$ cat config.mk
export PLATFORM = ihp-sg13g2
export DESIGN_NAME = t1a_fs_pwm_top_flat
export DESIGN_NICKNAME = d
export VERILOG_FILES = /design/src/rtl/t1a_fs_pwm_top_if.sv /design/src/rtl/t1a_fs_pwm_top.sv /design/src/flat_wrapper.sv
export SDC_FILE = /design/constraint.sdc
export NUM_CORES = 1
export LEC_CHECK = 0
export BUFFER_PORTS_ARGS = -buffer_cell sg13g2_buf_4
export CAP_MARGIN = 20
export CORE_UTILIZATION = 60
export DETAILED_ROUTE_END_ITERATION = 8
export GPL_TIMING_DRIVEN = 1
export PLACE_DENSITY_LB_ADDON = 0.08
export SETUP_SLACK_MARGIN = 0.02
export SLEW_MARGIN = 10
export SYNTH_ARGS = -nofsm -noshare
export SYNTH_HDL_FRONTEND = slang
export SYNTH_SLANG_ARGS = --single-unit
$ cat constraint.sdc
create_clock -name clk_50MHz -period 1.48 [get_ports clk_50MHz]
set_input_delay 0.074 -clock clk_50MHz [delete_from_list [all_inputs] [get_ports clk_50MHz]]
set_output_delay 0.074 -clock clk_50MHz [all_outputs]
set_load 0.1 [all_outputs]
$ cat src/rtl/t1a_fs_pwm_top_if.sv
`default_nettype none
// ============================================================================
// Module   : t1a_fs_pwm_top_if
// Purpose  : Bundles the duty-code input and the three registered outputs of
//            the frequency-scaling / PWM block.
// Signals  : pulse_width [3:0] - duty code 0..15 (driven by master)
//            pwm_signal        - 500 Hz PWM output (driven by slave)
//            clk_500Hz         - 500 Hz frame square wave (driven by slave)
//            clk_1MHz          - 1 MHz square wave (driven by slave)
// Revision : 1.0 - initial release
// ============================================================================
interface t1a_fs_pwm_top_if;
   logic [3:0] pulse_width;
   logic       pwm_signal;
   logic       clk_500Hz;
   logic       clk_1MHz;

   modport master (
      output pulse_width,
      input  pwm_signal,
      input  clk_500Hz,
      input  clk_1MHz
   );

   modport slave (
      input  pulse_width,
      output pwm_signal,
      output clk_500Hz,
      output clk_1MHz
   );
endinterface
`default_nettype wire

$ cat src/rtl/t1a_fs_pwm_top.sv
`default_nettype none
// ============================================================================
// Module   : t1a_fs_pwm_top
// Purpose  : Divides the 50 MHz system clock into a 1 MHz square wave and a
//            500 Hz frame clock, and generates a 500 Hz PWM whose high time is
//            pulse_width x SLOT_US microseconds. Everything runs on clk_50MHz;
//            the divided clocks are outputs only, internal timing uses a
//            one-cycle tick enable.
// Ports    : clk_50MHz - system clock, rising edge
//            rst_n     - asynchronous active-low reset
//            bus       - slave modport: pulse_width in; pwm_signal,
//                        clk_500Hz, clk_1MHz out (all outputs registered)
// Revision : 1.0 - initial release
// ============================================================================
module t1a_fs_pwm_top #(
   parameter int unsigned CLK_DIV       = 50,    // clk cycles per 1 us tick
   parameter int unsigned PWM_PERIOD_US = 2000,  // ticks per PWM frame
   parameter int unsigned SLOT_US       = 125    // ticks per duty-code LSB
) (
   input  wire logic             clk_50MHz,
   input  wire logic             rst_n,
   t1a_fs_pwm_top_if.slave       bus
);

   localparam int unsigned DIV_W = (CLK_DIV > 1) ? $clog2(CLK_DIV) : 1;
   localparam int unsigned US_W  = (PWM_PERIOD_US > 1) ? $clog2(PWM_PERIOD_US) : 1;
   // One extra bit so us_cnt+1 and the high-time limit never overflow.
   localparam int unsigned CMP_W = US_W + 1;

   localparam logic [DIV_W-1:0] c_DIV_LAST = DIV_W'(CLK_DIV - 1);
   localparam logic [DIV_W-1:0] c_DIV_HALF = DIV_W'(CLK_DIV / 2 - 1);
   localparam logic [US_W-1:0]  c_US_LAST  = US_W'(PWM_PERIOD_US - 1);
   localparam logic [US_W-1:0]  c_US_HALF  = US_W'(PWM_PERIOD_US / 2 - 1);
   localparam logic [CMP_W-1:0] c_SLOT     = CMP_W'(SLOT_US);

   logic [DIV_W-1:0] r_div_cnt;
   logic [US_W-1:0]  r_us_cnt;
   logic [3:0]       r_pw_lat;
   logic             r_clk_1mhz;
   logic             r_clk_500hz;
   logic             r_pwm;

   logic             w_tick;
   logic             w_div_half;
   logic             w_frame_mid;
   logic             w_frame_end;
   logic [CMP_W-1:0] w_us_next;
   logic [CMP_W-1:0] w_high_lim;
   logic             w_pwm_next;

   assign w_tick      = (r_div_cnt == c_DIV_LAST);
   assign w_div_half  = (r_div_cnt == c_DIV_HALF);
   assign w_frame_mid = w_tick && (r_us_cnt == c_US_HALF);
   assign w_frame_end = w_tick && (r_us_cnt == c_US_LAST);

   // Position within the frame after this tick; the output is high while that
   // position is below the latched code times the slot length.
   assign w_us_next  = CMP_W'(r_us_cnt) + CMP_W'(1);
   assign w_high_lim = CMP_W'(r_pw_lat) * c_SLOT;
   assign w_pwm_next = (w_us_next < w_high_lim);

   // Prescaler and 1 MHz square wave (toggles at half and full prescale).
   always_ff @(posedge clk_50MHz or negedge rst_n) begin
      if (!rst_n) begin
         r_div_cnt  <= '0;
         r_clk_1mhz <= 1'b0;
      end else begin
         r_div_cnt <= w_tick ? '0 : r_div_cnt + DIV_W'(1);
         if (w_div_half || w_tick) begin
            r_clk_1mhz <= ~r_clk_1mhz;
         end
      end
   end

   // Microsecond counter and 500 Hz frame clock, both advanced by the tick.
   always_ff @(posedge clk_50MHz or negedge rst_n) begin
      if (!rst_n) begin
         r_us_cnt    <= '0;
         r_clk_500hz <= 1'b0;
      end else if (w_tick) begin
         r_us_cnt <= w_frame_end ? '0 : r_us_cnt + US_W'(1);
         if (w_frame_mid || w_frame_end) begin
            r_clk_500hz <= ~r_clk_500hz;
         end
      end
   end

   // The duty code is captured only at the frame boundary so a mid-frame
   // change can never shorten or extend the pulse already in progress. The
   // boundary edge itself uses the fresh code directly so the pulse starts
   // coincident with the clk_500Hz falling edge.
   always_ff @(posedge clk_50MHz or negedge rst_n) begin
      if (!rst_n) begin
         r_pw_lat <= '0;
         r_pwm    <= 1'b0;
      end else if (w_frame_end) begin
         r_pw_lat <= bus.pulse_width;
         r_pwm    <= |bus.pulse_width;
      end else if (w_tick) begin
         r_pwm <= w_pwm_next;
      end
   end

   assign bus.pwm_signal = r_pwm;
   assign bus.clk_500Hz  = r_clk_500hz;
   assign bus.clk_1MHz   = r_clk_1mhz;

endmodule
`default_nettype wire

$ cat src/flat_wrapper.sv
// flat-port wrapper written by rule: the top's interface ports become plain ports
module t1a_fs_pwm_top_flat 
#(
   parameter int unsigned CLK_DIV       = 50,                               
   parameter int unsigned PWM_PERIOD_US = 2000,                        
   parameter int unsigned SLOT_US       = 125                              
)
  (clk_50MHz, rst_n, bus_pulse_width, bus_pwm_signal, bus_clk_500Hz, bus_clk_1MHz);
  t1a_fs_pwm_top_if bus_i ();
  input  wire logic clk_50MHz;
  input  wire logic rst_n;
  input wire logic [$bits(bus_i.pulse_width)-1:0] bus_pulse_width;
  output wire logic [$bits(bus_i.pwm_signal)-1:0] bus_pwm_signal;
  output wire logic [$bits(bus_i.clk_500Hz)-1:0] bus_clk_500Hz;
  output wire logic [$bits(bus_i.clk_1MHz)-1:0] bus_clk_1MHz;
  assign bus_i.pulse_width = bus_pulse_width;
  assign bus_pwm_signal = bus_i.pwm_signal;
  assign bus_clk_500Hz = bus_i.clk_500Hz;
  assign bus_clk_1MHz = bus_i.clk_1MHz;
  t1a_fs_pwm_top #(.CLK_DIV(CLK_DIV), .PWM_PERIOD_US(PWM_PERIOD_US), .SLOT_US(SLOT_US)) u_core (.clk_50MHz(clk_50MHz), .rst_n(rst_n), .bus(bus_i));
endmodule
==> results of run 1 <==
[through the flow]
step	hold WS, ns	power, W	setup slack [ns]
after global routing	0.0544	0.00126	-0.00334
after floorplan	0.171	0.000927	0.200
final	0.0721	0.00122	0.0630
after CTS	0.0616	0.00122	0.0730
after global placement	0.271	0.000957	0.111
after detailed placement	0.275	0.000960	0.0929
[layout make-up]
type,instances,area [um2]
multi-input cells,187,1920
fillers,268,1690
repair buffers,44,399
inverters,8,43.5
clock buffers,5,72.6
flip-flops and latches,24,1180
[logic make-up after synthesis]
logic type / after synthesis / synth area share, %
compound gates: 56 / 16.8
flops: 24 / 35.5
simple gates: 107 / 29.9
buf+inv: 26 / 6.57
mux: 7 / 3.83
xor+xnor: 17 / 7.44
[per-layer routing]
layer / up-vias / part of all wire (%) / GRT usage [%]
Metal1: 917 / - / -
Metal2: 818 / 52 / 19.7
Metal3: 100 / 41 / 10.5
Metal4: 0 / 7.6 / 0.444
Metal5: - / 0 / 0
[cell usage in the layout, fill, tap and decap left out, types with 5 or more instances in the layout]
cell and n:
xnor2_1 14, nor2b_1 9, nand2_1 19, nor4_1 6, buf_1 30, nand3_1 11
nand2b_1 8, o21ai_1 25, dfrbpq_1 23, a22oi_1 10, a21oi_1 14, nor2_1 21
and4_1 5, inv_1 8, buf_4 15, nor3_1 6, mux2_1 7, nand4_1 6
[worst max-delay path: cells and delay by family (launching register included)]
kind,cells,cell delay (ns)
simple gates,5,0.67
compound gates,2,0.16
flops,1,0.27
buf+inv,2,0.20
[worst min-delay path by stage]
stage / depth (start not counted) / endpoint / slack, ns / startpoint
after floorplan: 0 / u_core.bus.clk_1MHz$_DFFE_PN0P_ / 0.17 / rst_n
after global placement: 1 / u_core.bus.clk_500Hz$_DFFE_PN0P_ / 0.27 / u_core.bus.clk_500Hz$_DFFE_PN0P_
after detailed placement: 2 / u_core.r_pw_lat[3]$_DFFE_PN0P_ / 0.27 / bus_pulse_width[3]
after CTS: 2 / u_core.r_pw_lat[3]$_DFFE_PN0P_ / 0.06 / bus_pulse_width[3]
after global routing: 2 / u_core.r_pw_lat[3]$_DFFE_PN0P_ / 0.05 / bus_pulse_width[3]
final: 2 / u_core.r_pw_lat[3]$_DFFE_PN0P_ / 0.07 / bus_pulse_width[3]
[power breakdown]
| part | switching (W) | internal (W) |
|---|---|---|
| Clock | 0.000139 | 0.000125 |
| Sequential | 0.00000533 | 0.000861 |
| Combinational | 0.0000497 | 0.0000370 |
[registers in the layout (all words and copies together), names as in the netlist]
signal and cells:
u_core.r_pw_lat 4, u_core.bus.clk_1MHz 1, u_core.bus.pwm_signal 1, u_core.r_div_cnt 6, u_core.bus.clk_500Hz 1, u_core.r_us_cnt 11
[repair_timing]
action / 4_1_cts / 5_1_grt
setup buffers: 0 / 2
setup endpoints to repair: 0 / 1
gates resized for setup: 0 / 5
==> impl_results.md, run 1 <==
- Worst-path clk slew: 0.05 ns
- Register area share after synthesis: 35.5%
- Drc violations: 0
- Worst skew pair latency: 0.19 ns
- Hold buffers post-CTS: 0
- Synth Cell Area: 3320 um2
- TNS Setup: 0 ns
- Syn Area/Cell: 14.0 um2
- First-pass GRT wire length: 10.1 mm
- Reg2reg start: u_core.r_us_cnt[1]$_DFFE_PN0P_
- CP startpoint kind: register
- Setup crit end: u_core.bus.pwm_signal$_DFFE_PN0P_
- Top cell type's share of synthesized area: 35.5%
- Root buf cell: buf_4
- HPWL reported at the end of detailed placement: 4.78 mm
- Worst r2r path cells: 9
- Fmax: 706 MHz
- Antenna Cells: 0
- Ports: 9
- WP data arrival: 1.49 ns
- Area leader, netlist: dfrbpq_1
- Most frequent cell after synthesis: o21ai_1
- Placed instance count: 261
- Wire length on Metal4: 465 um
- Lkg Pwr: 124 nW
- Crit path cell chain: nand4_1, buf_2, buf_1, nor3_1, nor3_1, nor4_1, a21oi_1, nand4_1, a22oi_1
- Final number of setup-violating endpoints: 0
- Max-fanout violation count: 0
- Shortest period the worst path allows: 1.42 ns
- CTS HTree Levels: 2
- Row count: 19
- Final WL: 6.11 mm
- Worst r2r dst: u_core.bus.pwm_signal$_DFFE_PN0P_
- Vias/cell: 6.85
- Initial Util: 62.5%
- Full die area: 12000 um2
- Core region area: 5310 um2
- Synth top cells by count: o21ai_1 (25), dfrbpq_1 (24), nor2_1 (21)
- GRT overflow: 0
- Pin count of the biggest net entering global routing: 9
- Synth-to-layout area growth: 9.03%
- Share of cells above drive strength 1: 8.58%
- Tap cell count: 0
- Clock sinks: 24
- Final Hold Viols: 0
- Total GRT Usage: 7.35%
- Routed Metal2 length: 3.16 mm
- Pre-antenna DRT Iters: 4
- CP endpoint kind: register
- Power Density: 337 nW/um2
- Post-Syn Instances: 237
- Setup slack, reg-to-reg: 0.06 ns
- Hold Path Class: input port to register
- Slew headroom: 90.1%
- Cts bufs inserted: 5
- Final core occ: 68.1%
- Kind of critical path: register to register
- Placed Area: 3510 um2
- Slowest CP cell: dfrbpq_1
- Fin area: 3620 um2
- Routed Antenna Nets: 0
- Max Root-Sink Buffers: 2
- Synth Register Bits: 24
- Crit-path max cell delay: 0.27 ns
- Max rail drop VDD: 3.31 mV
- PortBufs: 8
- Layout Skew: 0.00566 ns
- Critical path peak fanout: 8
- Worst Tran Pin Value: 0.248 ns
- Routed via count: 1835
- Status: complete, no violations
- CP required: 1.55 ns
- Final layout net count: 276
- Syn_nets: 243
- Max-slew violations: 0
- Main synth FF type: dfrbpq_1
- Die Span X: 109 um
- Yosys cell types: 31
- Top post-synthesis cells by area: dfrbpq_1 (35%), o21ai_1 (6.8%), xnor2_1 (6.1%), nor2_1 (4.6%), nand2_1 (4.2%)
- Initial DRC Count: 135
- DR WL Metal3: 2.49 mm
- Final Non-Filler Cells: 268
- Final GP Congestion: 0.500
- Final period util: 95.7%
- Antenna violations before repair: 0
- Die H: 109 um
- CTS tree: built
- Vias in the first global route: 1765
- Syn. warnings: 1
- Wirelength per Cell: 22.8 um
- Crit. Startpoint: u_core.r_us_cnt[1]$_DFFE_PN0P_
- Max-cap violations: 0
Power figures use the tool's default switching activity.
==> run 2: changes to the inputs <==
--- a/config.mk
+++ b/config.mk
@@ -7,7 +7,7 @@
 export LEC_CHECK = 0
 export BUFFER_PORTS_ARGS = -buffer_cell sg13g2_buf_4
 export CAP_MARGIN = 20
-export CORE_UTILIZATION = 60
+export CORE_UTILIZATION = 30
 export DETAILED_ROUTE_END_ITERATION = 8
 export GPL_TIMING_DRIVEN = 1
 export PLACE_DENSITY_LB_ADDON = 0.08
==> impl_results.md, run 2 (same netlist as run 1, synthesis figures left out) <==
- TNS Setup: 0 ns (unchanged)
- Routed Antenna Nets: 0 (unchanged)
- Sequential cell area: 1180 um2 (about the same)
- Biggest regs: u_core.r_us_cnt (11), u_core.r_div_cnt (6), u_core.r_pw_lat (4) (unchanged)
- Vias/cell: 6.41 (was 6.85)
- Clock sinks: 24 (unchanged)
- Fmax: 739 MHz (was 706 MHz)
- Drc violations: 0 (unchanged)
- Max-fanout violation count: 0 (unchanged)
- Max reg flops: 11 (unchanged)
- CTS HTree Levels: 2 (unchanged)
- Crit. Startpoint: u_core.r_us_cnt[3]$_DFFE_PN0P_ (was u_core.r_us_cnt[1]$_DFFE_PN0P_)
- Worst-path clk slew: 0.05 ns (about the same)
- Slew headroom: 88.5% (was 90.1%)
- Multi-input combinational cell area: 1940 um2 (was 1920 um2)
- Final layout net count: 279 (was 276)
- Layout Skew: 0.00682 ns (was 0.00566 ns)
- Worst r2r dst: u_core.bus.pwm_signal$_DFFE_PN0P_ (unchanged)
- Hold Path Class: input port to register (unchanged)
- Final GP Congestion: 0.448 (was 0.500)
- Share of cells above drive strength 1: 11.1% (was 8.58%)
- Hold buffers post-CTS: 0 (unchanged)
- Lkg Pwr: 448 nW (was 124 nW)
- Net Switching: 0.000199 W (was 0.000194 W)
- WP data arrival: 1.42 ns (was 1.49 ns)
- Tap cell count: 0 (unchanged)
- P_int: 0.00103 W (was 0.00102 W)
- Pre-antenna DRT Iters: 5 (was 4)
- Initial Util: 31.1% (was 62.5%)
- Vias in the first global route: 1813 (was 1765)
- Placed Area: 3540 um2 (was 3510 um2)
- Final WL: 6.33 mm (was 6.11 mm)
- Pin count of the biggest net entering global routing: 9 (unchanged)
- CTS tree: built (unchanged)
- Final core occ: 34.3% (was 68.1%)
- Antenna Cells: 0 (unchanged)
- Antenna violations before repair: 0 (unchanged)
- Die Span X: 140 um (was 109 um)
- Wirelength per Cell: 23.3 um (was 22.8 um)
- Flop pwr share: 70.7% (was 71.2%)
- Commonest cells after routing, fill and taps aside: buf_1 (31), o21ai_1 (25), nor2_1 (21), dfrbpq_1 (21), nand2_1 (19) (was buf_1 (30), o21ai_1 (25), dfrbpq_1 (23), nor2_1 (21), nand2_1 (19))
- Commonest non-fill, non-tap cell in the layout: buf_1 (unchanged)
- Shortest period the worst path allows: 1.35 ns (was 1.42 ns)
- Final number of setup-violating endpoints: 0 (unchanged)
- PortBufs: 8 (unchanged)
- Total GRT Usage: 4.84% (was 7.35%)
- Row count: 27 (was 19)
- Final Hold Viols: 0 (unchanged)
- First-pass GRT wire length: 10.8 mm (was 10.1 mm)
- Full die area: 19600 um2 (was 12000 um2)
- Setup crit end: u_core.bus.pwm_signal$_DFFE_PN0P_ (unchanged)
- Ports: 9 (unchanged)
- Switch share: 16.3% (was 15.9%)
- Reg2reg start: u_core.r_us_cnt[3]$_DFFE_PN0P_ (was u_core.r_us_cnt[1]$_DFFE_PN0P_)
- Critical path peak fanout: 6 (was 8)
- Levels on crit path: 8 (was 9)
- GRT overflow: 0 (unchanged)
- Worst skew pair latency: 0.20 ns (was 0.19 ns)
- Power Density: 335 nW/um2 (was 337 nW/um2)
- Worst r2r path cells: 8 (was 9)
- Initial DRC Count: 93 (was 135)
- Max Root-Sink Buffers: 2 (unchanged)
- Crit-path max cell delay: 0.26 ns (was 0.27 ns)
- Kind of critical path: register to register (unchanged)
- Filler Cell Count: 732 (was 268)
- Family with the most delay on the worst path: simple AND/OR/NAND/NOR gates (unchanged)
- CP startpoint kind: register (unchanged)
- CP endpoint kind: register (unchanged)
- Fin area: 3670 um2 (was 3620 um2)
- Synth-to-layout area growth: 10.6% (was 9.03%)
- CP bufs+invs: 1 (was 2)
- Max rail drop VDD: 1.87 mV (was 3.31 mV)
- Core region area: 10700 um2 (was 5310 um2)
- Combinational share of power: 7.5% (was 7.1%)
- Max-cap violations: 0 (unchanged)
- Crit path cell chain: nand4_1, buf_1, nor4_2, nand2b_2, and4_1, o21ai_1, a21oi_1, a22oi_1 (was nand4_1, buf_2, buf_1, nor3_1, nor3_1, nor4_1, a21oi_1, nand4_1, a22oi_1)
- Die H: 140 um (was 109 um)
- Reg with most FFs: u_core.r_us_cnt (unchanged)
- Final period util: 91.4% (was 95.7%)
- Hold Startpoint: bus_pulse_width[2] (was bus_pulse_width[3])
- Slowest CP cell: nor4_2 (was dfrbpq_1)
- HPWL reported at the end of detailed placement: 5.08 mm (was 4.78 mm)
- Worst Tran Pin Value: 0.289 ns (was 0.248 ns)
- Status: complete, no violations (unchanged)
- Clock network power share: 21.9% (was 21.7%)
- Root buf cell: buf_4 (unchanged)
- Cts bufs inserted: 5 (unchanged)
- Max-slew violations: 0 (unchanged)
- Setup slack, reg-to-reg: 0.13 ns (was 0.06 ns)
- RSZ-0062 raised after global routing: false
- Routed via count: 1737 (was 1835)
- CP required: 1.55 ns (about the same)
[run 2: cell count changes in the layout (fill, tap and decap cells not counted), sizes merged]
cell  previous run  this run
buf             49        52
[run 2: final cells by class]
type	instances	area share (%)
multi-input cells	187	52.8
flip-flops and latches	24	32.2
repair buffers	47	11.7
clock buffers	5	1.98
inverters	8	1.24
[run 2: power groups by stage]
stage	clock [W]	sequential, W	combinational (W)
3_3_place_gp	0	0.000876	0.0000904
5_1_grt	0.000302	0.000867	0.000104
6_report	0.000268	0.000867	0.0000916
3_5_place_dp	0	0.000876	0.0000883
4_1_cts	0.000277	0.000865	0.0000889
2_1_floorplan	0	0.000874	0.0000530
[run 2: how the worst min path moves through the flow]
stage | end | slack, ns | depth (start not counted)
after CTS | u_core.r_pw_lat[2]$_DFFE_PN0P_ | 0.06 | 2
final | u_core.r_pw_lat[2]$_DFFE_PN0P_ | 0.06 | 2
after global placement | u_core.bus.clk_1MHz$_DFFE_PN0P_ | 0.27 | 1
after global routing | u_core.r_pw_lat[1]$_DFFE_PN0P_ | 0.06 | 2
after detailed placement | u_core.bus.clk_500Hz$_DFFE_PN0P_ | 0.27 | 1
after floorplan | u_core.bus.clk_1MHz$_DFFE_PN0P_ | 0.17 | 0
[run 2: layer usage]
layer	wire, um	vias up	GRT usage, %
Metal5	0	-	0
Metal4	57	0	0
Metal3	2910	16	7.95
Metal2	3360	791	11.9
Metal1	-	930	-
[run 2: timing repair]
item                       CTS  global route
resized for setup            0            12
pin swaps                    1             5
cloned                       0             0
setup buffers                1             1
setup endpoints to repair    1             1
[run 2: worst reg2reg max path, stage by stage, from the launching register on]
cell,delay [ns]
dfrbpq_1,0.24
nand4_1,0.16
buf_1,0.15
nor4_2,0.26
nand2b_2,0.08
and4_1,0.11
o21ai_1,0.05
a21oi_1,0.09
a22oi_1,0.08
[run 2: per-stage QoR]
step,hold slack [ns],setup slack (ns),std cells,total power (W)
6_report,0.0639,0.127,271,0.00123
3_3_place_gp,0.274,-0.0680,264,0.000966
2_1_floorplan,0.171,0.200,237,0.000927
3_5_place_dp,0.272,-0.0609,264,0.000964
4_1_cts,0.0589,0.0922,270,0.00123
5_1_grt,0.0550,0.0183,271,0.00127
==> run 3: changes to the inputs <==
--- a/config.mk
+++ b/config.mk
@@ -7,12 +7,13 @@
 export LEC_CHECK = 0
 export BUFFER_PORTS_ARGS = -buffer_cell sg13g2_buf_4
 export CAP_MARGIN = 20
+export CORE_MARGIN = 25
 export CORE_UTILIZATION = 30
 export DETAILED_ROUTE_END_ITERATION = 8
 export GPL_TIMING_DRIVEN = 1
-export PLACE_DENSITY_LB_ADDON = 0.08
 export SETUP_SLACK_MARGIN = 0.02
 export SLEW_MARGIN = 10
 export SYNTH_ARGS = -nofsm -noshare
 export SYNTH_HDL_FRONTEND = slang
 export SYNTH_SLANG_ARGS = --single-unit
+export TNS_END_PERCENT = 20
==> impl_results.md, run 3 (same netlist as run 1, synthesis figures left out) <==
- Status: complete, no violations (unchanged)
- Max rail drop VDD: 1.43 mV (was 1.87 mV)
- Drc violations: 0 (unchanged)
- Cts bufs inserted: 5 (unchanged)
- Max-slew violations: 0 (unchanged)
- Filler Cell Count: 732 (unchanged)
- Crit-path max cell delay: 0.23 ns (was 0.26 ns)
- P_int: 0.00102 W (was 0.00103 W)
- First-pass GRT wire length: 10.8 mm (about the same)
- Commonest cells after routing, fill and taps aside: buf_1 (31), o21ai_1 (25), dfrbpq_1 (23), nor2_1 (21), nand2_1 (19) (was buf_1 (31), o21ai_1 (25), nor2_1 (21), dfrbpq_1 (21), nand2_1 (19))
- Hold Path Class: input port to register (unchanged)
- Antenna Cells: 0 (unchanged)
- Setup crit end: u_core.bus.pwm_signal$_DFFE_PN0P_ (unchanged)
- Wire length on Metal4: 251 um (was 57 um)
- Synth-to-layout area growth: 8.92% (was 10.6%)
- Worst r2r path cells: 9 (was 8)
- Layout Skew: 0.00444 ns (was 0.00682 ns)
- Total GRT Usage: 3.80% (was 4.84%)
- DR WL Metal3: 2.61 mm (was 2.91 mm)
- Pre-antenna DRT Iters: 4 (was 5)
- Vias in the first global route: 1797 (was 1813)
- Final layout net count: 275 (was 279)
- Shortest period the worst path allows: 1.42 ns (was 1.35 ns)
- Placed Area: 3500 um2 (was 3540 um2)
- Reg with most FFs: u_core.r_us_cnt (unchanged)
- Full die area: 24100 um2 (was 19600 um2)
- Initial Util: 31.1% (unchanged)
- Fmax: 702 MHz (was 739 MHz)
- Pin count of the biggest net entering global routing: 9 (unchanged)
- Max-cap violations: 0 (unchanged)
- Net Switching: 0.000205 W (was 0.000199 W)
- Die H: 155 um (was 140 um)
- Worst r2r dst: u_core.bus.pwm_signal$_DFFE_PN0P_ (unchanged)
- Lkg Pwr: 452 nW (was 448 nW)
- Final number of setup-violating endpoints: 0 (unchanged)
- CP endpoint kind: register (unchanged)
- Final Non-Filler Cells: 267 (was 271)
- GRT overflow: 0 (unchanged)
- CP startpoint kind: register (unchanged)
- Clock sinks: 24 (unchanged)
- Switch share: 16.7% (was 16.3%)
- Biggest regs: u_core.r_us_cnt (11), u_core.r_div_cnt (6), u_core.r_pw_lat (4) (unchanged)
- Reg2reg start: u_core.r_us_cnt[3]$_DFFE_PN0P_ (unchanged)
- HPWL reported at the end of detailed placement: 4.85 mm (was 5.08 mm)
- Vias/cell: 6.67 (was 6.41)
- Crit. Startpoint: u_core.r_us_cnt[3]$_DFFE_PN0P_ (unchanged)
- Share of cells above drive strength 1: 8.61% (was 11.1%)
- CP bufs+invs: 3 (was 1)
- Critical path peak fanout: 6 (unchanged)
- Final WL: 6.29 mm (was 6.33 mm)
- Final period util: 96.3% (was 91.4%)
- Ports: 9 (unchanged)
- Kind of critical path: register to register (unchanged)
- Routed Antenna Nets: 0 (unchanged)
- Die Span X: 155 um (was 140 um)
- Levels on crit path: 9 (was 8)
- Max reg flops: 11 (unchanged)
- WP data arrival: 1.49 ns (was 1.42 ns)
- Routed via count: 1782 (was 1737)
- Slowest CP cell: dfrbpq_1 (was nor4_2)
- Tap cell count: 0 (unchanged)
- Clock network power share: 22.5% (was 21.9%)
- TNS Setup: 0 ns (unchanged)
- Row count: 27 (unchanged)
- Worst Tran Pin Value: 0.238 ns (was 0.289 ns)
- Final GP Congestion: 0.478 (was 0.448)
- Worst-path clk slew: 0.05 ns (about the same)
- Wirelength per Cell: 23.6 um (was 23.3 um)
- Fin Hold WS: 0.0694 ns (was 0.0639 ns)
- Flop pwr share: 70.6% (was 70.7%)
- Commonest non-fill, non-tap cell in the layout: buf_1 (unchanged)
- Max-fanout violation count: 0 (unchanged)
- RSZ-0062 raised after global routing: true (was false)
- Final core occ: 33.8% (was 34.3%)
- Placed instance count: 260 (was 264)
- Max Root-Sink Buffers: 2 (unchanged)
- Setup slack, reg-to-reg: 0.06 ns (was 0.13 ns)
- Combinational share of power: 6.9% (was 7.5%)
- CTS tree: built (unchanged)
- Power Density: 340 nW/um2 (was 335 nW/um2)
- Core region area: 10700 um2 (unchanged)
- PortBufs: 8 (unchanged)
- Root buf cell: buf_4 (unchanged)
- Final Hold Viols: 0 (unchanged)
- Crit path cell chain: nand4_1, buf_4, buf_1, buf_1, o21ai_1, a221oi_1, mux2_1, nand4_1, a22oi_1 (was nand4_1, buf_1, nor4_2, nand2b_2, and4_1, o21ai_1, a21oi_1, a22oi_1)
- Fin area: 3610 um2 (was 3670 um2)
- Family with the most delay on the worst path: compound AO/OA/AOI/OAI gates (was simple AND/OR/NAND/NOR gates)
- Routed Metal2 length: 3.44 mm (was 3.36 mm)
- CTS HTree Levels: 2 (unchanged)
- Initial DRC Count: 184 (was 93)
- Slew headroom: 90.5% (was 88.5%)
- Antenna violations before repair: 0 (unchanged)
- CP required: 1.54 ns (was 1.55 ns)
- Worst skew pair latency: 0.19 ns (was 0.20 ns)
==> run 3: final cells by class <==
class	count	area, um2	share of cell area (%)
multi-input combinational	187	1940	53.6
inverter	8	43.5	1.21
timing repair buffer	43	383	10.6
sequential	24	1180	32.6
clock buffer	5	72.6	2.01
==> run 3: repair_timing <==
item	in CTS	in global routing
setup buffers	0	2
hold buffers	0	0
setup endpoints to repair	0	7
resized for setup	0	3
==> run 3: worst min-delay path by stage <==
| stage | startpoint | to | slack (ns) | depth (start not counted) |
|---|---|---|---|---|
| after floorplan | rst_n | u_core.bus.clk_1MHz$_DFFE_PN0P_ | 0.17 | 0 |
| after global placement | u_core.bus.clk_500Hz$_DFFE_PN0P_ | u_core.bus.clk_500Hz$_DFFE_PN0P_ | 0.27 | 1 |
| after detailed placement | u_core.bus.clk_500Hz$_DFFE_PN0P_ | u_core.bus.clk_500Hz$_DFFE_PN0P_ | 0.27 | 1 |
| after CTS | bus_pulse_width[1] | u_core.r_pw_lat[1]$_DFFE_PN0P_ | 0.06 | 2 |
| after global routing | bus_pulse_width[3] | u_core.r_pw_lat[3]$_DFFE_PN0P_ | 0.05 | 2 |
| final | bus_pulse_width[1] | u_core.r_pw_lat[1]$_DFFE_PN0P_ | 0.07 | 2 |
==> run 3: power by group through the flow <==
| stage | clock network [W] | logic [W] | registers, W |
|---|---|---|---|
| finish | 0.000276 | 0.0000850 | 0.000866 |
| global route | 0.000310 | 0.0000971 | 0.000866 |
| CTS | 0.000286 | 0.0000853 | 0.000865 |
| detailed placement | 0 | 0.0000850 | 0.000876 |
| global placement | 0 | 0.0000830 | 0.000876 |
| floorplan | 0 | 0.0000530 | 0.000874 |
==> run 3: per-stage QoR <==
step / worst slack, ns / total power [W]
after CTS: 0.0567 / 0.00124
after global routing: 0.00815 / 0.00127
after global placement: 0.142 / 0.000959
after floorplan: 0.200 / 0.000927
after detailed placement: 0.0781 / 0.000961
final: 0.0554 / 0.00123
==> run 3: per-layer routing <==
metal | vias to the layer above | share of wire [%] | global-route usage (%)
Metal1 | 921 | - | -
Metal2 | 808 | 55 | 10.0
Metal3 | 53 | 41 | 5.54
Metal4 | 0 | 4.0 | 0.133
Metal5 | - | 0 | 0
